**src/rtl/uart_tx_packetizer.sv**
```systemverilog
// Packetizes one sample per handshake into HEADER, CHAN, MSB, LSB[, CSUM] bytes for the UART TX FIFO.
// Optional checksum byte enabled by defining PACKET_CHECKSUM_EN.
module uart_tx_packetizer #(
    parameter logic [7:0]  HEADER_BYTE = 8'hA5,
    parameter int unsigned CH_W        = 2
) (
    input  logic            clk,
    input  logic            reset,
    input  logic            sample_valid,
    output logic            sample_ready,
    input  logic [CH_W-1:0] sample_channel,
    input  logic [15:0]     sample_data,
    input  logic            full,
    output logic            write_en,
    output logic [7:0]      write_data,
    output logic            busy,
    output logic [15:0]     pkt_count,
    output logic [2:0]      state_dbg
);

    // Handshake: a sample transfers on a rising clk edge when sample_valid && sample_ready;
    // upstream holds channel/data stable until then. FIFO writes occur when write_en is high,
    // and write_en is never raised while full is high.
    typedef enum logic [2:0] {
        S_IDLE = 3'd0,
        S_HDR  = 3'd1,
        S_CHAN = 3'd2,
        S_MSB  = 3'd3,
`ifdef PACKET_CHECKSUM_EN
        S_LSB  = 3'd4,
        S_CSUM = 3'd5
`else
        S_LSB  = 3'd4
`endif
    } state_t;

    state_t            state_q;
    state_t            state_d;
    logic [CH_W-1:0]   ch_q;
    logic [15:0]       data_q;
    logic [7:0]        chan_byte;
    logic              last_byte;
    logic              accept;

    assign chan_byte    = 8'(ch_q);
    assign sample_ready = (state_q == S_IDLE) && !reset;
    assign busy         = (state_q != S_IDLE);
    assign accept       = sample_valid && sample_ready;
    assign state_dbg    = state_q;

    always_ff @(posedge clk or posedge reset) begin
        if (reset) begin
            state_q   <= S_IDLE;
            ch_q      <= '0;
            data_q    <= 16'h0000;
            pkt_count <= 16'h0000;
        end else begin
            state_q <= state_d;
            if (accept) begin
                ch_q   <= sample_channel;
                data_q <= sample_data;
            end
            if (write_en && last_byte) begin
                pkt_count <= pkt_count + 16'd1;
            end
        end
    end

    // Each byte state holds until the FIFO takes its byte, so a stall never drops or repeats data.
    always_comb begin
        state_d    = state_q;
        write_en   = 1'b0;
        write_data = 8'h00;
        last_byte  = 1'b0;
        case (state_q)
            S_IDLE: begin
                if (accept) state_d = S_HDR;
            end
            S_HDR: begin
                write_en   = !full;
                write_data = HEADER_BYTE;
                if (!full) state_d = S_CHAN;
            end
            S_CHAN: begin
                write_en   = !full;
                write_data = chan_byte;
                if (!full) state_d = S_MSB;
            end
            S_MSB: begin
                write_en   = !full;
                write_data = data_q[15:8];
                if (!full) state_d = S_LSB;
            end
            S_LSB: begin
                write_en   = !full;
                write_data = data_q[7:0];
`ifdef PACKET_CHECKSUM_EN
                if (!full) state_d = S_CSUM;
`else
                last_byte  = 1'b1;
                if (!full) state_d = S_IDLE;
`endif
            end
`ifdef PACKET_CHECKSUM_EN
            S_CSUM: begin
                write_en   = !full;
                write_data = chan_byte ^ data_q[15:8] ^ data_q[7:0];
                last_byte  = 1'b1;
                if (!full) state_d = S_IDLE;
            end
`endif
            default: state_d = S_IDLE;
        endcase
    end

endmodule
```
**config.mk**
```make
export PLATFORM = ihp-sg13g2
export DESIGN_NAME = uart_tx_packetizer
export DESIGN_NICKNAME = d
export VERILOG_FILES = /design/src/rtl/uart_tx_packetizer.sv
export SDC_FILE = /design/constraint.sdc
export NUM_CORES = 1
export LEC_CHECK = 0
export ABC_AREA = 1
export BUFFER_PORTS_ARGS = -buffer_cell sg13g2_buf_4
export CORE_MARGIN = 20
export CORE_UTILIZATION = 44
export DETAILED_ROUTE_END_ITERATION = 12
export GPL_TIMING_DRIVEN = 1
export PLACE_DENSITY = 0.7
export SLEW_MARGIN = 5
export SYNTH_ARGS = -nofsm -noshare
export SYNTH_HDL_FRONTEND = slang
export SYNTH_SLANG_ARGS = --single-unit
```
**constraint.sdc**
```tcl
create_clock -name clk -period 1.9 [get_ports clk]
set_clock_uncertainty 0.1 [all_clocks]
set_input_delay 0.095 -clock clk [delete_from_list [all_inputs] [get_ports clk]]
set_output_delay 0.095 -clock clk [all_outputs]
set_load 0.03 [all_outputs]
```
==> results.md, run 1 <==
* CTS Sinks at 37
* Die area at 0.01529 mm²
* Post-Route WL at 5890 µm
* F_max at 0.6548 GHz
* Residual DRC count at 0
* Worst-Margin Slew at 0.2450 ns
* Min-delay worst type: primary input to flip-flop
* Clock slew at reported path FFs at 0.04 ns
* Total Routing Usage GR at 5.544%
* Iter 0 DRT Violations at 60
* Initial Util at 46.71%
* Status: completed
* First-pass GRT wire length at 9410 µm
* Die Wd at 123.7 µm
* Net Sw Frac at 26.42%
* Relative max-transition margin at 90.23%
* Maximum clock path buffer count at 2
* Share of cells above drive strength 1 at 26.25%
* Register bit total from synthesis at 37
* Sequential fraction of the synthesis area at 58.87%
* Final Util at 65.37%
* DP Area at 0.003868 mm²
* Finished Layout Cells at 259
* Commonest cells in the netlist: dfrbpq_1, nand2_1, inv_1
* Clock Latency Late Sink at 0.22 ns
* Cells after DPL at 229
* Grt ovf at 0
* CTS tree: built
* Port bufs at 51
* Largest net degree at the start of global routing at 9
* WP data required at 1.70 ns
* Critical Path, Cell by Cell: inv_1 > nor2_1 > inv_1 > nor2_1 > nand2_1 > o21ai_1 > buf_4
* Clk network pwr share at 13.5%
* Post-synth top flop: dfrbpq_1
* Root Buffer: buf_4
* I/O pins at 52
* Sequential fraction of design power at 56.8%
* Register-to-Register Path Depth at 9
* Crit. End Element: output port
* Tap Cells at 0
* Yosys cell types at 21
* Int Pwr at 1.901 mW
* Maximum VDD drop at 4909 µV
* Period utilization at 80.37%
* DP Wirelength at 4769 µm
* CP max stage cell: dfrbpq_1
* Post-layout minimum cycle time at 1.527 ns
* Min Hold Slack at 0.02843 ns
* DRT antenna net count at 0
* Design Area, Final at 0.004309 mm²
* Largest area contributor in the netlist: dfrbpq_1
* Slew Limit Fails at 0
* Initial antenna violation count at 0
* Syn_area_per_cell at 18.01 µm²
* Diodes inserted at 0
* Vias in the first global route at 1467
* Core Region at 0.006592 mm²
* Cell depth of the worst setup path at 7
* # Post-CTS Setup Buffers at 0
* Final hold violation count at 0
* Leak at 180.5 nW
* Initial DRT Pass Iterations at 4
* Post-cts resize count at 0
* RePlAce Congestion at 0.5548
* Die extent in y at 123.7 µm
* Arr. time, crit path at 1.33 ns
* Final #Nets at 280
* CP Class: flip-flop to output port
* Sw power at 682.6 µW
* Num rows at 21
* Area delta synth->final at 39.95%
* Yosys top cell area share at 58.87%
* Netlist Area Pre-Place at 0.003079 mm²
* Combinational share of power at 29.7%
* Final Setup Violations at 0
* DR vias/cell at 5.208
* Max Cap Viol at 0
* Cells after synthesis at 171
* WL/cell at 22.74 µm
* Post-Syn Nets at 193
* H-tree depth at 3
* Synth Warn # at 1
* Crit Reg-Reg Startpoint: state_dbg[2]
* CP Buf/Inv Count at 3
* Cell with the most instances after synthesis: dfrbpq_1
* Max-fanout violation count at 0
* Crit path max fanout at 5
* Via count at 1349
* Crit. Startpoint: state_dbg[0]
* Max incr delay on CP at 0.24 ns
* Final-layout fill cell count at 306
* CP top delay family: simple AND/OR/NAND/NOR gates
* Startpoint Class: flip-flop
* Num CTS Buffers at 9
* PwrDens at 599.6 mW/mm²
* Most area-consuming cells after synthesis: dfrbpq_1, mux2_1, nand2_1
* Worst Hold Path Cells at 3
* Min-delay src: sample_valid
* RSZ-0062 raised after global routing: false
* Setup tns final at 0 ns
cells by family after synthesis:
| group | count (synthesis) | synth area share, % |
|---|---|---|
| AND/OR/NAND/NOR | 63 | 17.15 |
| buffers and inverters | 24 | 4.420 |
| AO/OA/AOI/OAI | 23 | 6.834 |
| multiplexers | 12 | 7.071 |
| XOR/XNOR | 12 | 5.657 |
| flip-flops | 37 | 58.87 |
area by class of cell:
type	count	area [µm²]	share of cell area, %
timing repair buffer	78	1100	25.52
clock buffer	9	130.6	3.032
sequential	37	1813	42.06
inverter	22	119.8	2.779
multi-input combinational	110	1130	26.23
clock inverter	3	16.33	0.3789
tightest hold or removal path: cells and delay by family:
kind | cells | cell delay [ns]
and+or+nand+nor | 1 | 0.08
AOI/OAI and AO/OA | 1 | 0.08
buffers and inverters | 1 | 0.06
per-stage QoR:
step | setup slack (ns) | total power, mW
after floorplan | 0.4480 | 1.911
final | 0.3729 | 2.584
after detailed placement | 0.4823 | 2.236
after CTS | 0.3156 | 2.611
after global placement | 0.5225 | 2.217
after global routing | 0.2116 | 2.705
cell usage in the layout (no fill, tap or decap), types with 2 or more instances in the layout:
| cell type | Yosys | routed |
|---|---|---|
| buf_4 | 0 | 60 |
| dfrbpq_1 | 37 | 37 |
| nand2_1 | 27 | 27 |
| inv_1 | 22 | 25 |
| dlygate4sd3_1 | 0 | 18 |
| o21ai_1 | 14 | 14 |
| nor2_1 | 13 | 13 |
| mux2_1 | 12 | 12 |
| nand3_1 | 11 | 11 |
| buf_1 | 1 | 9 |
| a21oi_1 | 8 | 8 |
| xnor2_1 | 7 | 7 |
| xor2_1 | 5 | 5 |
| nor2_2 | 4 | 4 |
| nor2b_2 | 2 | 2 |
power by group through the flow:
| stage | registers, mW | clock network, mW | logic [mW] |
|---|---|---|---|
| 2_1_floorplan | 1.50 | 0 | 0.416 |
| 3_3_place_gp | 1.47 | 0 | 0.743 |
| 3_5_place_dp | 1.48 | 0 | 0.756 |
| 4_1_cts | 1.47 | 0.362 | 0.780 |
| 5_1_grt | 1.49 | 0.387 | 0.833 |
| 6_report | 1.47 | 0.350 | 0.767 |
worst paths after layout:
path | endpoint | slack (ns)
worst max-delay path | write_data[4] | 0.37
worst min-delay path | data_q[5] | 0.03
worst max register to register | data_q[8] | 0.47
worst min register to register | data_q[5] | 0.20
max in group asynchronous | data_q[3] | 1.10
min in group asynchronous | ch_q[0] | 0.09
per-layer routing:
| layer | wire [µm] | up-vias | GRT usage, % |
|---|---|---|---|
| Metal5 | 0 | - | 0 |
| Metal4 | 28 | 0 | 0 |
| Metal3 | 2499 | 12 | 8.612 |
| Metal2 | 3361 | 581 | 14.26 |
| Metal1 | - | 756 | - |
sequential cells by signal (all words and copies together) (netlist names):
register / count
ch_q: 2
pkt_count: 16
state_dbg: 3
data_q: 16
what timing repair did:
item                       4_1_cts  5_1_grt
setup endpoints to repair        0        0
hold endpoints to repair        18        0
hold buffers                    18        0
No activity file was read; power rests on OpenSTA's default activity.
==> inputs of run 2 (changes only) <==
--- a/config.mk
+++ b/config.mk
@@ -11,7 +11,7 @@
 export CORE_UTILIZATION = 44
 export DETAILED_ROUTE_END_ITERATION = 12
 export GPL_TIMING_DRIVEN = 1
-export PLACE_DENSITY = 0.7
+export PLACE_DENSITY = 0.73
 export SLEW_MARGIN = 5
 export SYNTH_ARGS = -nofsm -noshare
 export SYNTH_HDL_FRONTEND = slang
==> constraint.sdc (replaced) <==
create_clock -name clk -period 1.4 [get_ports clk]
set_clock_uncertainty 0.1 [all_clocks]
set_input_delay 0.07 -clock clk [delete_from_list [all_inputs] [get_ports clk]]
set_output_delay 0.07 -clock clk [all_outputs]
set_load 0.03 [all_outputs]
==> run 2 against run 1 <==
- total power grew 38%
- highest routed layer unchanged
- wire length shrank 4.9%
- critical path depth is the same
- via count shrank 3.7%
- critical path type unchanged
- flip-flop and latch count is the same
- hold slack gained 0.031 ns
- sequential power grew 35%
- non-clock buffer count grew 3
- clock power grew 47%
==> results.md, run 2 (synthesized netlist as in run 1, its figures left out) <==
* Crit. Startpoint: state_dbg[0]
* Crit Reg-Reg Startpoint: state_dbg[1]
* Final worst slack at 0.1363 ns
* Via count at 1299
* Period utilization at 90.27%
* Die extent in y at 123.7 µm
* WL/cell at 21.07 µm
* Max-fanout violation count at 0
* Maximum VDD drop at 8615 µV
* Sequential fraction of design power at 55.7%
* Max Cap Viol at 0
* Residual DRC count at 0
* DR vias/cell at 4.883
* Sw power at 932.5 µW
* RePlAce Congestion at 0.5237
* Place WS at 0.1004 ns
* Final Setup Violations at 0
* Leak at 172.8 nW
* CTS tree: built
* Crit. End Element: output port
* Final Util at 66.58%
* Port bufs at 51
* Combinational share of power at 29.8%
* H-tree depth at 3
* Finished Layout Cells at 266
* Share of cells above drive strength 1 at 28.20%
* Relative max-transition margin at 91.42%
* Startpoint Class: flip-flop
* Min Hold Slack at 0.05948 ns
* Final #Nets at 283
* PwrDens at 812.9 mW/mm²
* F_max at 0.7913 GHz
* Cells after DPL at 231
* Initial DRT Pass Iterations at 4
* Total Routing Usage GR at 5.366%
* CTS Sinks at 37
* First-pass GRT wire length at 8812 µm
* Iter 0 DRT Violations at 47
* DP Wirelength at 4368 µm
* CP Class: flip-flop to output port
* Initial Util at 46.71%
* Net Sw Frac at 26.14%
* Post-layout minimum cycle time at 1.264 ns
* Commonest non-fill, non-tap cell in the layout: buf_4
* Die Wd at 123.7 µm
* Grt ovf at 0
* Clock slew at reported path FFs at 0.04 ns
* Status: completed
* Overall Power at 3.568 mW
* Vias in the first global route at 1364
* Clk network pwr share at 14.5%
* Initial antenna violation count at 0
* Post-Route WL at 5604 µm
* Area delta synth->final at 42.55%
* Root Buffer: buf_4
* WP data required at 1.23 ns
* Diodes inserted at 0
* Final hold violation count at 0
* Clock Latency Late Sink at 0.22 ns
* Tap Cells at 0
* Num rows at 21
* Core Region at 0.006592 mm²
* I/O pins at 52
* Min-delay worst type: primary input to flip-flop
* Min-delay src: sample_valid
* Maximum clock path buffer count at 2
* Slew Limit Fails at 0
* Crit path max fanout at 5
* Die area at 0.01529 mm²
* Int Pwr at 2.635 mW
* Arr. time, crit path at 1.09 ns
* Commonest non-fill, non-tap cells in the layout: buf_4, dfrbpq_1, nand2_1, inv_1, dlygate4sd3_1
* Num CTS Buffers at 9
* DRT antenna net count at 0
* Largest net degree at the start of global routing at 9
* Worst-Margin Slew at 0.2151 ns
run 2: cell types whose count changed in the layout (fill, tap and decap cells not counted):
cell,before,now
inv_1,25,24
buf_2,0,3
buf_8,0,1
buf_1,9,12
nor2_1,13,12
dfrbpq_1,37,36
dfrbpq_2,0,1
nor2_2,4,5
inv_2,0,1
run 2: power groups by stage:
stage | Clock, mW | Sequential [mW] | Combinational [mW]
finish | 0.516 | 1.99 | 1.06
global route | 0.575 | 2.02 | 1.16
CTS | 0.534 | 1.99 | 1.06
detailed placement | 0 | 2.01 | 1.03
global placement | 0 | 2.00 | 1.02
floorplan | 0 | 2.03 | 0.568
run 2: final timing paths:
| kind | end | slack, ns | cells past startpoint |
|---|---|---|---|
| worst max-delay path | write_data[6] | 0.14 | 7 |
| worst min-delay path | data_q[10] | 0.06 | 3 |
| worst max register to register | pkt_count[15] | 0.15 | 8 |
| worst min register to register | pkt_count[6] | 0.19 | 1 |
| max in group asynchronous | pkt_count[15] | 0.78 | 4 |
| min in group asynchronous | data_q[8] | 0.13 | 2 |
run 2: metrics by stage:
stage | instance area [µm²] | TNS [ns]
after CTS | 4376 | 0
final | 4389 | 0
after global placement | 3906 | 0
after global routing | 4389 | -0.008857
after detailed placement | 3906 | 0
after floorplan | 3083 | 0
run 2: what timing repair did:
item,4_1_cts,5_1_grt
resized for setup,0,1
setup buffers,0,1
endpoints found under the hold margin,18,0
hold buffers,18,0
setup endpoints to repair,0,7
run 2: cell type report:
type                    count  area [µm²]
fillers                   325        2203
flip-flops and latches     37        1814
repair buffers             81        1143
multi-input cells         110        1134
clock buffers              13       159.7
inverters                  22       121.6
clock inverters             3       16.33
run 2: per-layer routing:
metal   vias up  GRT usage, %  wire, µm
Metal4        0             0         5
Metal1      769             -         -
Metal3        4         8.108      2363
Metal2      526         14.11      3235
Metal5        -             0         0
run 2: worst max-delay path, cell delays in order, from the launching register on:
cell and delay [ns]:
dfrbpq_1 0.24, inv_1 0.07, nor2_1 0.08, inv_1 0.08, nor2_2 0.13, nand2_1 0.07, o21ai_1 0.06, buf_4 0.14
